<file path="src/rtl/program_sequencer.sv">
// Program sequencer: walks instruction memory one word at a time through
// FETCH / DECODE / EXECUTE, drives register-file indices and write strobe,
// and stops on halt, illegal opcode or running past the last address.
module program_sequencer #(
    parameter logic [7:0] ADDR_LAST = 8'd127
) (
    input  logic        clk,
    input  logic        rst_n,
    input  logic        start,
    input  logic [7:0]  programSelectIn,
    output logic [7:0]  programSelect,
    output logic [7:0]  address,
    input  logic [15:0] instruction,
    output logic [3:0]  regDest,
    output logic [3:0]  regSrcA,
    output logic [3:0]  regSrcB,
    output logic [7:0]  immediate,
    output logic        useImmediate,
    output logic [3:0]  aluOp,
    output logic        regWrite,
    output logic        busy,
    output logic        halted,
    output logic        illegalOp,
    output logic        overrun,
    output logic [7:0]  instrCount
);

    typedef enum logic [2:0] {
        IDLE,
        FETCH,
        DECODE,
        EXECUTE,
        HALTED
    } stateType;

    stateType    state;
    stateType    nextState;
    logic [15:0] instrReg;
    logic [3:0]  opcode;
    logic        opLegal;
    logic        opHalt;
    logic        startAccept;
    logic        atLast;
    logic [7:0]  countNext;

    assign opcode      = instrReg[15:12];
    assign opHalt      = (opcode == 4'hE);
    assign atLast      = (address == ADDR_LAST);
    assign startAccept = start && (programSelectIn != 8'h00)
                         && ((state == IDLE) || (state == HALTED));
    assign countNext   = (instrCount == 8'hFF) ? instrCount : instrCount + 8'd1;
    assign busy        = (state == FETCH) || (state == DECODE) || (state == EXECUTE);
    assign halted      = (state == HALTED);

    // Classify the held instruction's opcode as one the ALU understands.
    always_comb begin
        opLegal = 1'b0;
        case (opcode)
            4'h0, 4'h2, 4'h4, 4'h5, 4'h6, 4'h7, 4'h8, 4'hB, 4'hE: opLegal = 1'b1;
            default: opLegal = 1'b0;
        endcase
    end

    // State register; reset drops straight back to IDLE even mid-instruction.
    always_ff @(posedge clk or negedge rst_n) begin
        if (!rst_n) begin
            state <= IDLE;
        end else begin
            state <= nextState;
        end
    end

    // Next-state logic: three cycles per instruction, any stop condition parks in HALTED.
    always_comb begin
        nextState = state;
        case (state)
            IDLE, HALTED: begin
                if (startAccept) begin
                    nextState = FETCH;
                end
            end
            FETCH:   nextState = DECODE;
            DECODE:  nextState = EXECUTE;
            EXECUTE: begin
                if (opHalt || !opLegal || atLast) begin
                    nextState = HALTED;
                end else begin
                    nextState = FETCH;
                end
            end
            default: nextState = IDLE;
        endcase
    end

    // Datapath registers: capture, decode and retire; regWrite is a one-cycle registered strobe.
    always_ff @(posedge clk or negedge rst_n) begin
        if (!rst_n) begin
            programSelect <= 8'h00;
            address       <= 8'h00;
            instrReg      <= 16'h0000;
            regDest       <= 4'h0;
            regSrcA       <= 4'h0;
            regSrcB       <= 4'h0;
            immediate     <= 8'h00;
            useImmediate  <= 1'b0;
            aluOp         <= 4'h0;
            regWrite      <= 1'b0;
            illegalOp     <= 1'b0;
            overrun       <= 1'b0;
            instrCount    <= 8'h00;
        end else begin
            regWrite <= 1'b0;
            case (state)
                IDLE, HALTED: begin
                    if (startAccept) begin
                        programSelect <= programSelectIn;
                        address       <= 8'h00;
                        instrCount    <= 8'h00;
                        illegalOp     <= 1'b0;
                        overrun       <= 1'b0;
                    end
                end
                FETCH: begin
                    instrReg <= instruction;
                end
                DECODE: begin
                    regDest      <= instrReg[11:8];
                    regSrcA      <= instrReg[7:4];
                    regSrcB      <= instrReg[3:0];
                    immediate    <= instrReg[7:0];
                    aluOp        <= opcode;
                    useImmediate <= (opcode == 4'h0);
                    regWrite     <= opLegal && !opHalt;
                end
                EXECUTE: begin
                    if (opHalt) begin
                        instrCount <= countNext;
                    end else if (!opLegal) begin
                        illegalOp <= 1'b1;
                    end else begin
                        instrCount <= countNext;
                        if (atLast) begin
                            overrun <= 1'b1;
                        end else begin
                            address <= address + 8'd1;
                        end
                    end
                end
                default: begin
                end
            endcase
        end
    end

endmodule

</file>
<file path="config.mk">
export PLATFORM = asap7
export DESIGN_NAME = program_sequencer
export DESIGN_NICKNAME = d
export VERILOG_FILES = /design/src/rtl/program_sequencer.sv
export SDC_FILE = /design/constraint.sdc
export NUM_CORES = 1
export LEC_CHECK = 0
export BUFFER_PORTS_ARGS = -buffer_cell BUFx2_ASAP7_75t_R
export CORE_MARGIN = 0.75
export CORE_UTILIZATION = 40
export CORNER = TC
export CTS_CLUSTER_DIAMETER = 20
export DETAILED_ROUTE_END_ITERATION = 10
export PLACE_DENSITY_LB_ADDON = 0.1
export SYNTH_ARGS = -nofsm -noshare
export SYNTH_HDL_FRONTEND = slang
export SYNTH_SLANG_ARGS = --single-unit
</file>
<file path="constraint.sdc">
# times in ps, capacitances in fF
create_clock -name clk -period 428 [get_ports clk]
set_input_delay 0 -clock clk [delete_from_list [all_inputs] [get_ports clk]]
set_output_delay 0 -clock clk [all_outputs]
set_load 1 [all_outputs]
</file>
<file path="asap7_excerpts/config.mk">
# Excerpt of asap7/config.mk
# The design's config.mk overrides what is set with ?=.
export DONT_USE_CELLS          = *x1p*_ASAP7* *xp*_ASAP7*
export DONT_USE_CELLS          += SDF* ICG*
export PLACE_DENSITY ?= 0.60
export MIN_ROUTING_LAYER       ?= M2
export MIN_CLK_ROUTING_LAYER   ?= M4
export MAX_ROUTING_LAYER       ?= M7
</file>
<file path="asap7_excerpts/tech.lef">
# Excerpt of asap7/lef/asap7_tech_1x_201209.lef
LAYER M2
  TYPE ROUTING ;
  DIRECTION HORIZONTAL ;
  WIDTH 0.018 ;
  PITCH 0.045 0.036 ;
END M2
LAYER M3
  TYPE ROUTING ;
  DIRECTION VERTICAL ;
  PITCH 0.036 ;
  WIDTH 0.018 ;
END M3
LAYER M4
  TYPE ROUTING ;
  DIRECTION HORIZONTAL ;
  PITCH 0.048 ;
  WIDTH 0.024 ;
END M4
LAYER M5
  TYPE ROUTING ;
  DIRECTION VERTICAL ;
  PITCH 0.048 ;
  WIDTH 0.024 ;
END M5
LAYER M6
  TYPE ROUTING ;
  DIRECTION HORIZONTAL ;
  PITCH 0.064 ;
  WIDTH 0.032 ;
END M6
LAYER M7
  TYPE ROUTING ;
  DIRECTION VERTICAL ;
  PITCH 0.064 ;
  WIDTH 0.032 ;
  TYPE ROUTING ;
  DIRECTION VERTICAL ;
END M7
# Excerpt of asap7/lef/asap7sc7p5t_28_R_1x_220121a.lef
SITE asap7sc7p5t
  CLASS CORE ;
  SIZE 0.054 BY 0.270 ;
END asap7sc7p5t
</file>
<file path="asap7_excerpts/setRC.tcl">
# Excerpt of asap7/setRC.tcl
# Resistance in kohm and capacitance in fF, per um of wire. Final timing uses extracted values instead.
set_layer_rc -layer M2 -resistance 4.62311E-02 -capacitance 1.84542E-01
set_layer_rc -layer M3 -resistance 3.63251E-02 -capacitance 1.53955E-01
set_layer_rc -layer M4 -resistance 2.03083E-02 -capacitance 1.89434E-01
set_layer_rc -layer M5 -resistance 1.93005E-02 -capacitance 1.71593E-01
set_layer_rc -layer M6 -resistance 1.18619E-02 -capacitance 1.76146E-01
set_layer_rc -layer M7 -resistance 1.25311E-02 -capacitance 1.47030E-01
set_wire_rc -signal -resistance 3.23151E-02 -capacitance 1.73323E-01
set_wire_rc -clock -resistance 5.13971E-02 -capacitance 1.44549E-01
</file>
<file path="asap7_excerpts/cells.lib">
/* Parts of the Liberty data used for synthesis and timing (excerpt, values as in the source).
   Cells: for some kinds of gate, the type with the most instances after synthesis of the first run.
   Some cells of the worst setup path after synthesis of the first run are included. Some of that
   path's arcs have their delay table, in full. Of an arc's conditions, only those that set its
   delay on the path are kept. Further tables are examples, with their first few index points only.
   All files have the units and conditions of the first. Other cells, attributes and tables are
   omitted. */
/* asap7/lib/NLDM/asap7sc7p5t_AO_RVT_TT_nldm_211120.lib.gz */
library (asap7sc7p5t_AO_RVT_TT_nldm_211120) {
  delay_model : table_lookup;
  capacitive_load_unit (1,ff);
  leakage_power_unit : "1pW";
  time_unit : "1ps";
  voltage_unit : "1V";
  nom_temperature : 25;
  nom_voltage : 0.7;
  operating_conditions (PVT_0P7V_25C) {
    process : 1;
    temperature : 25;
    voltage : 0.7;
  }
  lu_table_template (delay_template_7x7_x1) {
    variable_1 : input_net_transition;
    variable_2 : total_output_net_capacitance;
  }
  cell (AO21x1_ASAP7_75t_R) {
    area : 0.08748;
    leakage_power () {
      value : 121.333;
    }
    pin (Y) {
      direction : output;
      function : "(A1 * A2) + (B)";
    }
    pin (A1) {
      direction : input;
      capacitance : 0.556025;
      rise_capacitance : 0.556025;
      fall_capacitance : 0.547479;
    }
    pin (A2) {
      direction : input;
      capacitance : 0.57002;
      rise_capacitance : 0.57002;
      fall_capacitance : 0.56961;
    }
    pin (B) {
      direction : input;
      capacitance : 0.570737;
      rise_capacitance : 0.56451;
      fall_capacitance : 0.570737;
    }
  }
  cell (AO221x2_ASAP7_75t_R) {
    area : 0.16038;
    pin (Y) {
      direction : output;
      function : "(A1 * A2) + (B1 * B2) + (C)";
      timing () {
        related_pin : "A2";
        timing_sense : positive_unate;
        timing_type : combinational;
        when : "(A1 * !B1 * !B2 * !C)";
        cell_rise (delay_template_7x7_x1) {
          index_1 ("5, 10, 20, 40, 80, 160, 320");
          index_2 ("1.44, 2.88, 5.76, 11.52, 23.04, 46.08, 92.16");
          values ( \
            "31.2307, 35.4259, 42.3884, 54.6774, 77.893, 123.665, 214.846", \
            "32.4111, 36.6088, 43.5511, 55.8272, 79.0646, 124.831, 216.011", \
            "34.6651, 38.8477, 45.8218, 58.1025, 81.338, 127.111, 218.294", \
            "39.5176, 43.5745, 50.671, 62.8678, 86.1055, 131.861, 223.057", \
            "47.4874, 51.7965, 58.8605, 71.2128, 94.4863, 140.263, 231.462", \
            "59.5374, 63.9683, 71.2995, 83.7729, 107.114, 152.929, 244.2", \
            "76.5104, 81.4361, 89.062, 101.816, 125.144, 170.965, 262.202" \
          );
        }
      }
    }
    pin (A1) {
      direction : input;
      capacitance : 0.47135;
      rise_capacitance : 0.464397;
      fall_capacitance : 0.47135;
    }
    pin (A2) {
      direction : input;
      capacitance : 0.437134;
      rise_capacitance : 0.435145;
      fall_capacitance : 0.437134;
    }
    pin (B1) {
      direction : input;
      capacitance : 0.517559;
      rise_capacitance : 0.51737;
      fall_capacitance : 0.517559;
    }
    pin (B2) {
      direction : input;
      capacitance : 0.484716;
      rise_capacitance : 0.484716;
      fall_capacitance : 0.479205;
    }
    pin (C) {
      direction : input;
      capacitance : 0.481283;
      rise_capacitance : 0.474707;
      fall_capacitance : 0.481283;
    }
  }
}
/* asap7/lib/NLDM/asap7sc7p5t_INVBUF_RVT_TT_nldm_220122.lib.gz */
library (asap7sc7p5t_INVBUF_RVT_TT_nldm_211120) {
  lu_table_template (delay_template_7x7_x1) {
    variable_1 : input_net_transition;
    variable_2 : total_output_net_capacitance;
  }
  cell (BUFx6f_ASAP7_75t_R) {
    area : 0.1458;
    pin (Y) {
      direction : output;
      function : "A";
      timing () {
        related_pin : "A";
        timing_sense : positive_unate;
        timing_type : combinational;
        cell_fall (delay_template_7x7_x1) {
          index_1 ("5, 10, 20, 40, 80, 160, 320");
          index_2 ("2.88, 5.76, 11.52, 23.04, 46.08, 92.16, 184.32");
          values ( \
            "15.8558, 18.1043, 21.8641, 28.5753, 41.4033, 66.7055, 117.228", \
            "17.6858, 19.9362, 23.7036, 30.4251, 43.2495, 68.5685, 119.083", \
            "21.2604, 23.4789, 27.2467, 33.9522, 46.7578, 72.028, 122.543", \
            "27.2737, 29.6023, 33.501, 40.2615, 53.0502, 78.4474, 128.971", \
            "35.5785, 38.1133, 42.1747, 49.1103, 61.9839, 87.2891, 137.748", \
            "46.8189, 49.6562, 54.0969, 61.3466, 74.2953, 99.6163, 150.213", \
            "62.2754, 65.5446, 70.569, 78.3292, 91.6669, 116.761, 167" \
          );
        }
      }
    }
    pin (A) {
      direction : input;
      capacitance : 1.20287;
      rise_capacitance : 1.20169;
      fall_capacitance : 1.20287;
    }
  }
  cell (INVx1_ASAP7_75t_R) {
    area : 0.04374;
    leakage_power () {
      value : 51.1588;
    }
    pin (Y) {
      direction : output;
      function : "!A";
    }
    pin (A) {
      direction : input;
      capacitance : 0.619928;
      rise_capacitance : 0.619928;
      fall_capacitance : 0.619647;
    }
  }
}
/* asap7/lib/NLDM/asap7sc7p5t_OA_RVT_TT_nldm_211120.lib.gz */
library (asap7sc7p5t_OA_RVT_TT_nldm_211120) {
  cell (OA21x2_ASAP7_75t_R) {
    area : 0.10206;
    leakage_power () {
      value : 177.822;
    }
    pin (Y) {
      direction : output;
      function : "(A1 * B) + (A2 * B)";
    }
    pin (A1) {
      direction : input;
      capacitance : 0.554684;
      rise_capacitance : 0.547145;
      fall_capacitance : 0.554684;
    }
    pin (A2) {
      direction : input;
      capacitance : 0.584891;
      rise_capacitance : 0.583924;
      fall_capacitance : 0.584891;
    }
    pin (B) {
      direction : input;
      capacitance : 0.572654;
      rise_capacitance : 0.572654;
      fall_capacitance : 0.565111;
    }
  }
}
/* asap7/lib/NLDM/asap7sc7p5t_SEQ_RVT_TT_nldm_220123.lib */
library (asap7sc7p5t_SEQ_RVT_TT_nldm_220123) {
  power_lut_template (passive_power_template_7x1) {
    variable_1 : input_transition_time;
  }
  cell (DFFASRHQNx1_ASAP7_75t_R) {
    area : 0.37908;
    leakage_power () {
      value : 288.555;
    }
    pin (QN) {
      direction : output;
      function : "IQN";
    }
    pin (CLK) {
      direction : input;
      capacitance : 0.462899;
      rise_capacitance : 0.462899;
      fall_capacitance : 0.461096;
      internal_power () {
        when : "(!D * !RESETN * !SETN * !QN)";
        rise_power (passive_power_template_7x1) {
          index_1 ("5, 10, 20");
          values ( \
            "0.267014, 0.264108, 0.259228" \
          );
        }
      }
    }
    pin (D) {
      direction : input;
      capacitance : 0.561679;
      rise_capacitance : 0.561679;
      fall_capacitance : 0.558755;
    }
    pin (RESETN) {
      direction : input;
      capacitance : 0.73979;
      rise_capacitance : 0.73979;
      fall_capacitance : 0.737324;
    }
    pin (SETN) {
      direction : input;
      capacitance : 1.07945;
      rise_capacitance : 1.07724;
      fall_capacitance : 1.07945;
    }
    ff (IQN,IQNN) {
      clear : "!SETN";
      clocked_on : "CLK";
      next_state : "!D";
      preset : "!RESETN";
    }
  }
}
/* asap7/lib/NLDM/asap7sc7p5t_SIMPLE_RVT_TT_nldm_211120.lib.gz */
library (asap7sc7p5t_SIMPLE_RVT_TT_nldm_211120) {
  lu_table_template (delay_template_7x7_x1) {
    variable_1 : input_net_transition;
    variable_2 : total_output_net_capacitance;
  }
  cell (OR5x1_ASAP7_75t_R) {
    area : 0.11664;
    pin (Y) {
      direction : output;
      function : "(A) + (B) + (C) + (D) + (E)";
      timing () {
        related_pin : "D";
        timing_sense : positive_unate;
        timing_type : combinational;
        cell_fall (delay_template_7x7_x1) {
          index_1 ("5, 10, 20, 40, 80, 160, 320");
          index_2 ("0.72, 1.44, 2.88, 5.76, 11.52, 23.04, 46.08");
          values ( \
            "44.6908, 49.2115, 56.4954, 68.3549, 88.8618, 127.063, 201.907", \
            "45.8259, 50.3696, 57.6235, 69.4994, 90.048, 128.197, 203.048", \
            "47.8468, 52.3726, 59.6515, 71.5095, 92.0576, 130.219, 205.047", \
            "51.3961, 55.9351, 63.1926, 75.0521, 95.6129, 133.757, 208.621", \
            "56.8545, 61.5112, 68.937, 80.9289, 101.544, 139.736, 214.59", \
            "64.6444, 69.4907, 77.1637, 89.4684, 110.467, 149.096, 224.027", \
            "76.0607, 81.3462, 89.5397, 102.439, 123.923, 162.694, 238.036" \
          );
        }
      }
    }
    pin (A) {
      direction : input;
      capacitance : 0.516661;
      rise_capacitance : 0.516661;
      fall_capacitance : 0.515297;
    }
    pin (B) {
      direction : input;
      capacitance : 0.469667;
      rise_capacitance : 0.458156;
      fall_capacitance : 0.469667;
    }
    pin (C) {
      direction : input;
      capacitance : 0.468006;
      rise_capacitance : 0.456165;
      fall_capacitance : 0.468006;
    }
    pin (D) {
      direction : input;
      capacitance : 0.468636;
      rise_capacitance : 0.457041;
      fall_capacitance : 0.468636;
    }
    pin (E) {
      direction : input;
      capacitance : 0.505944;
      rise_capacitance : 0.493509;
      fall_capacitance : 0.505944;
    }
  }
}
</file>
* Use of the excerpt's cells after synthesis of the first run
** Cells by type
- DFFASRHQNx1 :: count 63, area of all instances 23.882 um2
- INVx1 :: count 53, area of all instances 2.318 um2
- AO21x1 :: count 30, area of all instances 2.624 um2
- OA21x2 :: count 23, area of all instances 2.347 um2
- AO221x2 :: count 6, area of all instances 0.962 um2
- OR5x1 :: count 2, area of all instances 0.233 um2
- BUFx6f :: count 1, area of all instances 0.146 um2
- other types (23) :: count 136, area of all instances 12.816 um2
- total :: count 314, area of all instances 45.329 um2

* Cell delays on the worst setup path before layout of the first run
OpenSTA, ideal clock, no wires.
** Launch
- Kind :: flip-flop to flip-flop
- Launch clock arrival :: 0.0 ps
** Arc by arc
- DFFASRHQNx1 :: pins CLK->QN, transitions rise->fall, input transition 0.0 ps, fanout 5, load capacitance 3.16 fF, cell delay 66.8 ps, output arrival 66.8 ps
- OR5x1 :: pins D->Y, transitions fall->fall, input transition 39.9 ps, fanout 4, load capacitance 2.64 fF, cell delay 62.0 ps, output arrival 128.8 ps
- OR4x1 :: pins D->Y, transitions fall->fall, input transition 30.0 ps, fanout 4, load capacitance 2.54 fF, cell delay 50.4 ps, output arrival 179.1 ps
- OA211x2 :: pins B->Y, transitions fall->fall, input transition 26.6 ps, fanout 1, load capacitance 1.20 fF, cell delay 42.0 ps, output arrival 221.1 ps
- BUFx6f :: pins A->Y, transitions fall->fall, input transition 14.8 ps, fanout 8, load capacitance 5.58 fF, cell delay 21.5 ps, output arrival 242.6 ps
- NOR2x2 :: pins B->Y, transitions fall->rise, input transition 11.1 ps, fanout 8, load capacitance 3.73 fF, cell delay 14.9 ps, output arrival 257.5 ps
- AO221x2 :: pins A2->Y, transitions rise->rise, input transition 24.3 ps, fanout 1, load capacitance 0.56 fF, cell delay 33.2 ps, output arrival 290.7 ps
** At the end point
- Data arrival time :: 290.7 ps
- Required time :: 407.4 ps
- Slack :: 116.7 ps

==> results.yml, run 1 <==
synth:
  ys_seq_area_share_pct: 52.7
  syn-instance-count: 314
  synthFlopType: "DFFASRHQNx1"
  synth_cell_types: 30
  syn_area_per_cell_sq_um: 0.144
  synth-seq-cells: 63
  yosysWarnings: 1
  syn_area_sq_um: 45.3
  async_reset_ff_share_pct: 100
critical_path:
  crit_type: "flop to flop"
  critPathRequiredTime_ps: 472
  crit_family: "simple AND/OR/NAND/NOR gates"
  critPathLaunch: "address[3]$_DFFE_PN0P_"
  r2r_slack_ps: 99
  ff2ff_path_depth: 5
  cp-start-kind: "flop"
  cp_num_buf_inv: 0
  r2r_start: "address[3]$_DFFE_PN0P_"
  cp_cell_sequence: "OR5x1, OR4x1, OA211x2, NOR2x2, AO221x2"
  endpoint_kind: "flop"
  cp_slowest_cell: "DFFASRHQNx1"
  crit_path_max_fanout: 8
  crit_arrival_ps: 373
  cp.depth: 5
  slowest_delay_ps: 76
floorplanning:
  start_util_pct: 40.5
  io_pins: 81
  die-area_sq_um: 148
  rows: 39
  die_w_um: 12.1
  core_sq_um: 112
  die_y_um: 12.1
timing:
  fin_skew_ps: 4.26
  setup_viol: 0
  worst_slew_pin_slew_ps: 206
  finalCritPeriodShare_pct: 76.8
  min_period_ps: 329
  setup_ws_ps: 99.2
  fmax_mhz: 3040
  rsz0062_at_grt: "no"
  hold_viol: 0
  tns_ps: 0
  slew_headroom_pct: 35.7
  final_max_slew_viol_count: 0
clock_tree:
  clkTransAtPathRegs_ps: 21
  insertion_delay_ps: 63
  clk_path_buf_depth: 2
  cts.sinks: 63
  ctsResizeCount: 0
  cts_root_buf: "BUFx4"
  h-tree-depth: 3
  cts_tree: "built"
  cts_buffers: 9
  cts_setup_buffers: 0
global_route:
  grt_usage_pct: 7.79
  grt_overflow: 0
  grt_pass1_wl_mm: 1.50
  grt_pass1_vias: 3426
  gr-usage-m2_pct: 17.6
  use_m4_pct: 2.77
  grt_max_degree: 46
  grt-busiest-layer: "M2"
  m3_usage_pct: 14.7
routing:
  first_iter_violations: 75
  ant_nets: 0
  drc: 0
  routed-via-count: 3509
  viasPerCell: 5.87
  drt_wl_total_um: 899
  wire_per_inst_um: 1.50
  dr.pass1.iters: 4
run:
  cap_violations: 0
pwr:
  p_per_area_nw_per_um2: 13800
  cellLeakagePower_nw: 42.4
  ir_drop_mv: 4.79
min_path:
  hold_depth: 4
  hold_path.class: "input port to flop"
  hold_start: "instruction[15]"
finish:
  syn2layout_area_growth_pct: 35.9
  final-instance-count-excl-fill: 598
  layout-drive-gt1-share_pct: 42.5
  antennaDiodeCount: 0
  fin_nets: 542
placed_design:
  hpwl_um: 609
  gp_congestion: 0.555
  port_buffers: 80
  dp_cells: 516
  place_ws_ps: 101
status:
  status: "finished, final reports clean"
[registers in the layout (all words and copies together) (netlist names), 3 cells and up]
signal         cells
address            8
state              3
regDest            4
instrCount         8
regSrcA            4
regSrcB            3
aluOp              4
instrReg          16
programSelect      8
[routing by layer]
metal / routed length, um / vias to the layer above
M7: 0 / -
M6: 0 / 0
M5: 40 / 0
M4: 73 / 54
M3: 417 / 173
M2: 367 / 1912
M1: - / 1370
[metrics by stage]
stage / hold WS [ps] / instance area [sq um] / total power, mW / utilization, %
after floorplan: -21.2 / 48.0 / 0.609 / -
after global placement: 24.6 / 54.9 / 0.682 / 49.0
after detailed placement: 24.9 / 54.9 / 0.685 / 49.0
after CTS: 0.597 / 61.4 / 0.856 / 54.8
after global routing: 0.530 / 61.6 / 0.888 / 55.0
final: 2.67 / 61.6 / 0.851 / 55.0
[worst paths after layout]
path,endpoint
max in group asynchronous,programSelect[3]$_DFFE_PN0P_
min,instrReg[15]$_DFFE_PN0P_
min reg2reg,instrCount[7]$_DFFE_PN0P_
min in group asynchronous,aluOp[2]$_DFFE_PN0P_
max,address[6]$_DFFE_PN0P_
max reg2reg,address[6]$_DFFE_PN0P_
[repair_timing]
| action | in CTS | in global routing |
|---|---|---|
| setup endpoints to repair | 0 | 0 |
| hold buffers | 64 | 2 |
| hold endpoints to repair | 71 | 2 |
[report_power, final]
group / switching (mW) / leakage (nW) / internal, mW
sequential: 0.0501 / 10.5 / 0.253
combinational: 0.197 / 29.5 / 0.210
clock: 0.0618 / 2.40 / 0.0782
total: 0.309 / 42.4 / 0.542
[logic make-up (layout without fill, tap and decap cells)]
logic type	Yosys count	count (layout)	synth area share (%)
AO/OA/AOI/OAI	73	73	17.6
XOR/XNOR	1	1	0.354
buffers and inverters	75	219	8.78
flip-flops	63	63	52.7
other	1	63	0.0965
AND/OR/NAND/NOR	101	101	20.5
[area by class of cell]
type,instances,area (sq um)
Fill cell,646,50.4
Sequential cell,63,23.9
Multi-Input combinational cell,175,17.4
Timing Repair Buffer,149,11.0
Tie cell,63,2.76
Inverter,54,2.38
Tap cell,78,2.27
Clock buffer,15,1.82
Clock inverter,1,0.0875
[cells in the mapped netlist (all sizes together) (4+ instances only)]
cell	count	area [sq um]
BUF	21	1.60
AND2	16	1.40
OR3	8	0.700
DFFASRHQN	63	23.9
AO21	30	2.62
INV	54	2.38
AOI21	4	0.467
AO221	7	1.11
NAND2	18	1.57
OR4	12	1.24
AND3	15	1.31
NOR2	21	1.90
OA21	23	2.35
[worst register-to-register path, delay by kind of cell (launching register included)]
kind / cells / stage delay [ps]
AND/OR/NAND/NOR: 3 / 142
AO/OA/AOI/OAI: 2 / 93
flip-flops: 1 / 76
[cells in the final DEF, fill, tap and decap left out, types with 2 or more instances in the layout]
cell         netlist  routed
AND2x2            16      16
AND3x1            15      15
AND4x1             3       3
AND5x1             3       3
AO21x1            30      30
AO221x2            6       6
AO31x2             2       2
AOI21x1            4       4
BUFx10             0       2
BUFx2             20     148
BUFx3              0       2
BUFx4              0       9
BUFx8              0       2
DFFASRHQNx1       63      63
INVx1             53      53
NAND2x1           18      18
NOR2x1            20      20
OA21x2            23      23
OAI21x1            3       3
OR2x2              3       3
OR3x1              8       8
OR4x1             11      11
OR5x1              2       2
TIEHIx1            1      63
Note: power is estimated with default switching activity, not from simulation.
==> run 2: changes to the inputs <==
- clock period: 428 -> 290 ps (I/O delays scaled with it)
==> results.yml, run 2 (same netlist as run 1, synthesis figures left out) <==
routing:
  first_iter_violations: 181
  wire_per_inst_um: 1.45
  drc: 0
  dr_wl_m4_um: 81
  routed-via-count: 3545
  drt_wl_total_um: 894
  wl_m2_um: 357
  viasPerCell: 5.76
  dr_wl_m3_um: 419
  ant_nets: 0
  dr.pass1.iters: 3
finish:
  final_cell_area_sq_um: 63.2
  largest_reg_flops: 16
  final-instance-count-excl-fill: 615
  antennaDiodeCount: 0
  syn2layout_area_growth_pct: 39.3
  top_register: "instrReg"
  final_common_cell: "BUFx2"
  final_core_util_pct: 56.4
  layout-drive-gt1-share_pct: 44.3
  final_cell_mix: "142 x BUFx2, 63 x DFFASRHQNx1, 63 x TIEHIx1"
  fin_nets: 559
pwr:
  ir_drop_mv: 8.81
  p_per_area_nw_per_um2: 20600
  cellLeakagePower_nw: 45.6
  p_total_mw: 1.30
clock_tree:
  clkTransAtPathRegs_ps: 21
  h-tree-depth: 3
  cts_buffers: 9
  cts.sinks: 63
  clk_path_buf_depth: 2
  cts_tree: "built"
  cts_root_buf: "BUFx4"
  insertion_delay_ps: 61
  ctsResizeCount: 0
critical_path:
  cp_slowest_cell: "DFFASRHQNx1"
  crit_type: "flop to flop"
  crit_path_max_fanout: 6
  critPathRequiredTime_ps: 345
  slowest_delay_ps: 62
  crit_arrival_ps: 337
  cp_cell_sequence: "OR5x1, OR4x1, OA211x2, BUFx6f, AND4x1, AO221x2"
  cp-start-kind: "flop"
  endpoint_kind: "flop"
timing:
  fmax_mhz: 3530
  tns_ps: 0
  slew_headroom_pct: 39.2
  worst_slew_pin_slew_ps: 195
  whs_ps: -4.67
  final_max_slew_viol_count: 0
  rsz0062_at_grt: "no"
  fin_skew_ps: 3.63
  finalCritPeriodShare_pct: 97.5
  min_period_ps: 283
  hold_viol: 7
  setup_viol: 0
  setup_ws_ps: 7.11
floorplanning:
  die-area_sq_um: 148
  io_pins: 81
  die_w_um: 12.1
  start_util_pct: 40.5
  die_y_um: 12.1
  core_sq_um: 112
  rows: 39
global_route:
  grt_max_degree: 64
  grt_overflow: 0
  grt_usage_pct: 7.86
  grt_pass1_wl_mm: 1.54
  grt_pass1_vias: 3528
run:
  cap_violations: 0
placed_design:
  place_ws_ps: 3.24
  dp_cells: 535
  port_buffers: 80
  gp_congestion: 0.554
  hpwl_um: 618
  place_area_sq_um: 56.5
status:
  violations: "negative hold slack"
  status: "complete, but fails checks"
min_path:
  hold_path.class: "input port to async pin"
==> run 2: changes by cell type in the layout (fill, tap and decap cells not counted), sizes merged <==
cell,change
BUF,+17
==> run 2: critical path, delay by kind of cell (launching register included) <==
kind                   cells  cell delay (ps)
AO/OA/AOI/OAI              2               79
buffers and inverters      1               23
AND/OR/NAND/NOR            3              113
flip-flops                 1               62
==> run 2: layer usage <==
metal	track usage [%]	share of wire (%)	up-vias
M7	0	0	-
M6	0	0	0
M5	3.20	4.0	0
M4	2.37	9.1	53
M3	15.0	47	186
M2	18.2	40	1902
M1	-	-	1404
==> run 2: final cells by class <==
class                           instances  area [sq um]
Tie cell                               63          2.76
Sequential cell                        63          23.9
Inverter                               54          2.38
Tap cell                               78          2.27
Timing Repair Buffer                  166          12.5
Multi-Input combinational cell        175          17.4
Clock inverter                          1        0.0875
Fill cell                             634          48.9
Clock buffer                           15          1.82
==> run 2: report_power, final <==
group	internal [mW]	switching [mW]
clock	0.115	0.0902
sequential	0.374	0.0555
combinational	0.347	0.318
==> run 2: path summary, 6_finish.rpt <==
check	from	end	slack, ps	cells past startpoint
setup reg to reg	address[0]$_DFFE_PN0P_	address[2]$_DFFE_PN0P_	7	6
hold / removal	rst_n	instrReg[10]$_DFFE_PN0P_	-5	3
setup / recovery	address[0]$_DFFE_PN0P_	address[2]$_DFFE_PN0P_	7	6
max in group asynchronous	rst_n	programSelect[6]$_DFFE_PN0P_	244	3
hold reg to reg	instrCount[7]$_DFFE_PN0P_	instrCount[7]$_DFFE_PN0P_	63	1
min in group clk	instruction[12]	instrReg[12]$_DFFE_PN0P_	2	4
==> run 2: timing repair <==
action | CTS | global route
setup buffers | 2 | 2
endpoints found under the hold margin | 89 | 0
setup endpoints to repair | 6 | 6
pin swaps | 1 | 4
gates cloned | 0 | 0
hold buffers | 60 | 0
==> run 3: changes to the inputs <==
- REMOVE_ABC_BUFFERS: default -> 1
==> results.yml, run 3 (same netlist as run 1, synthesis figures left out) <==
pwr:
  p_per_area_nw_per_um2: 20400
  ir_drop_mv: 6.94
  cellLeakagePower_nw: 45.7
placed_design:
  gp_congestion: 0.551
  hpwl_um: 623
  dp_cells: 534
  port_buffers: 80
  place_area_sq_um: 56.4
  place_ws_ps: 2.96
critical_path:
  critPathLaunch: "address[0]$_DFFE_PN0P_"
  cp_cell_sequence: "OR5x1, OR4x1, OA211x2, BUFx6f, AND3x1, AO221x2"
  r2r_end: "address[1]$_DFFE_PN0P_"
  cp_slowest_cell: "DFFASRHQNx1"
  endpoint_kind: "flop"
  slowest_delay_ps: 62
  cp-start-kind: "flop"
  cp_num_buf_inv: 1
  crit_path_max_fanout: 5
  ff2ff_path_depth: 6
  r2r_start: "address[0]$_DFFE_PN0P_"
  crit_type: "flop to flop"
  crit_arrival_ps: 342
  critPathRequiredTime_ps: 345
  r2r_slack_ps: 3
  crit_family: "simple AND/OR/NAND/NOR gates"
timing:
  slew_headroom_pct: 36.3
  min_period_ps: 287
  rsz0062_at_grt: "yes"
  fin_skew_ps: 3.27
  setup_viol: 0
  hold_viol: 0
  finalCritPeriodShare_pct: 99.1
  fmax_mhz: 3480
  worst_slew_pin_slew_ps: 204
  whs_ps: 2.81
  final_max_slew_viol_count: 0
  setup_ws_ps: 2.70
min_path:
  hold_start: "instruction[12]"
  hold_depth: 4
  hold_path.class: "input port to flop"
  whs_endpoint: "instrReg[12]$_DFFE_PN0P_"
finish:
  final_core_util_pct: 56.3
  top_register: "instrReg"
  syn2layout_area_growth_pct: 39.2
  final-instance-count-excl-fill: 616
  fillers: 680
  final_common_cell: "BUFx2"
  fin_nets: 561
  final_cell_area_sq_um: 63.1
  layout-drive-gt1-share_pct: 44.4
  antennaDiodeCount: 0
  final_cell_mix: "143 x BUFx2, 63 x DFFASRHQNx1, 63 x TIEHIx1"
  largest_reg_flops: 16
routing:
  drc: 0
  ant_nets: 0
  wire_per_inst_um: 1.48
  viasPerCell: 5.79
  first_iter_violations: 110
  dr.pass1.iters: 4
  routed-via-count: 3568
  drt_wl_total_um: 914
floorplanning:
  start_util_pct: 40.5
  die-area_sq_um: 148
  core_sq_um: 112
  die_w_um: 12.1
  rows: 39
  io_pins: 81
  die_y_um: 12.1
global_route:
  grt_max_degree: 64
  grt_pass1_vias: 3435
  grt_usage_pct: 7.75
  grt_overflow: 0
  grt_pass1_wl_mm: 1.50
clock_tree:
  cts.sinks: 63
  cts_buffers: 9
  ctsResizeCount: 0
  insertion_delay_ps: 61
  clkTransAtPathRegs_ps: 20
  clk_path_buf_depth: 2
  h-tree-depth: 3
  cts_root_buf: "BUFx4"
  cts_tree: "built"
run:
  cap_violations: 0
status:
  status: "finished, final reports clean"
## run 3: per-stage QoR
step	power (mW)	TNS (ps)
after global routing	1.34	-10.9
final	1.29	0
after detailed placement	1.05	0
after floorplan	0.858	-579
after global placement	1.04	0
after CTS	1.28	0
## run 3: tightest hold or removal path: cells and delay by family
| family | cells | cell delay, ps |
|---|---|---|
| buffers and inverters | 2 | 29 |
| AND/OR/NAND/NOR | 1 | 16 |
| AO/OA/AOI/OAI | 1 | 17 |
## run 3: worst max path at each step
stage,endpoint,slack [ps],depth (start not counted)
final,address[1]$_DFFE_PN0P_,3,6
after global routing,address[1]$_DFFE_PN0P_,-4,6
after CTS,address[5]$_DFFE_PN0P_,0.03,5
after detailed placement,address[2]$_DFFE_PN0P_,3,5
after global placement,address[1]$_DFFE_PN0P_,10,5
after floorplan,useImmediate$_DFFE_PN0P_,-45,4
## run 3: cell type report
class                   count  area, sq um  area share (%)
well taps                  78         2.27            3.60
clock inverters             2        0.146           0.231
flip-flops and latches     63         23.9            37.8
tie cells                  63         2.76            4.37
inverters                  54         2.38            3.77
clock buffers              13         1.57            2.49
repair buffers            168         12.7            20.1
multi-input cells         175         17.4            27.6
## run 3: where the power goes
part           switching [mW]  leakage (nW)  total, mW  internal, mW
combinational           0.320          33.0      0.665         0.345
clock                  0.0888          2.15      0.191         0.102
sequential             0.0565          10.5      0.430         0.374
total                   0.465          45.7       1.29         0.821
## run 3: repair_timing
| action | CTS | global route |
|---|---|---|
| hold buffers | 62 | 0 |
| setup buffers | 0 | 5 |
| endpoints found under the setup margin | 0 | 6 |
| endpoints found under the hold margin | 91 | 0 |
## run 3: metal layers
| metal | wire length (um) | track usage [%] | vias to the layer above |
|---|---|---|---|
| M7 | 0 | 0 | - |
| M6 | 0 | 0 | 0 |
| M5 | 50 | 3.68 | 0 |
| M4 | 68 | 2.29 | 68 |
| M3 | 448 | 15.4 | 176 |
| M2 | 346 | 16.8 | 1917 |
| M1 | - | - | 1407 |
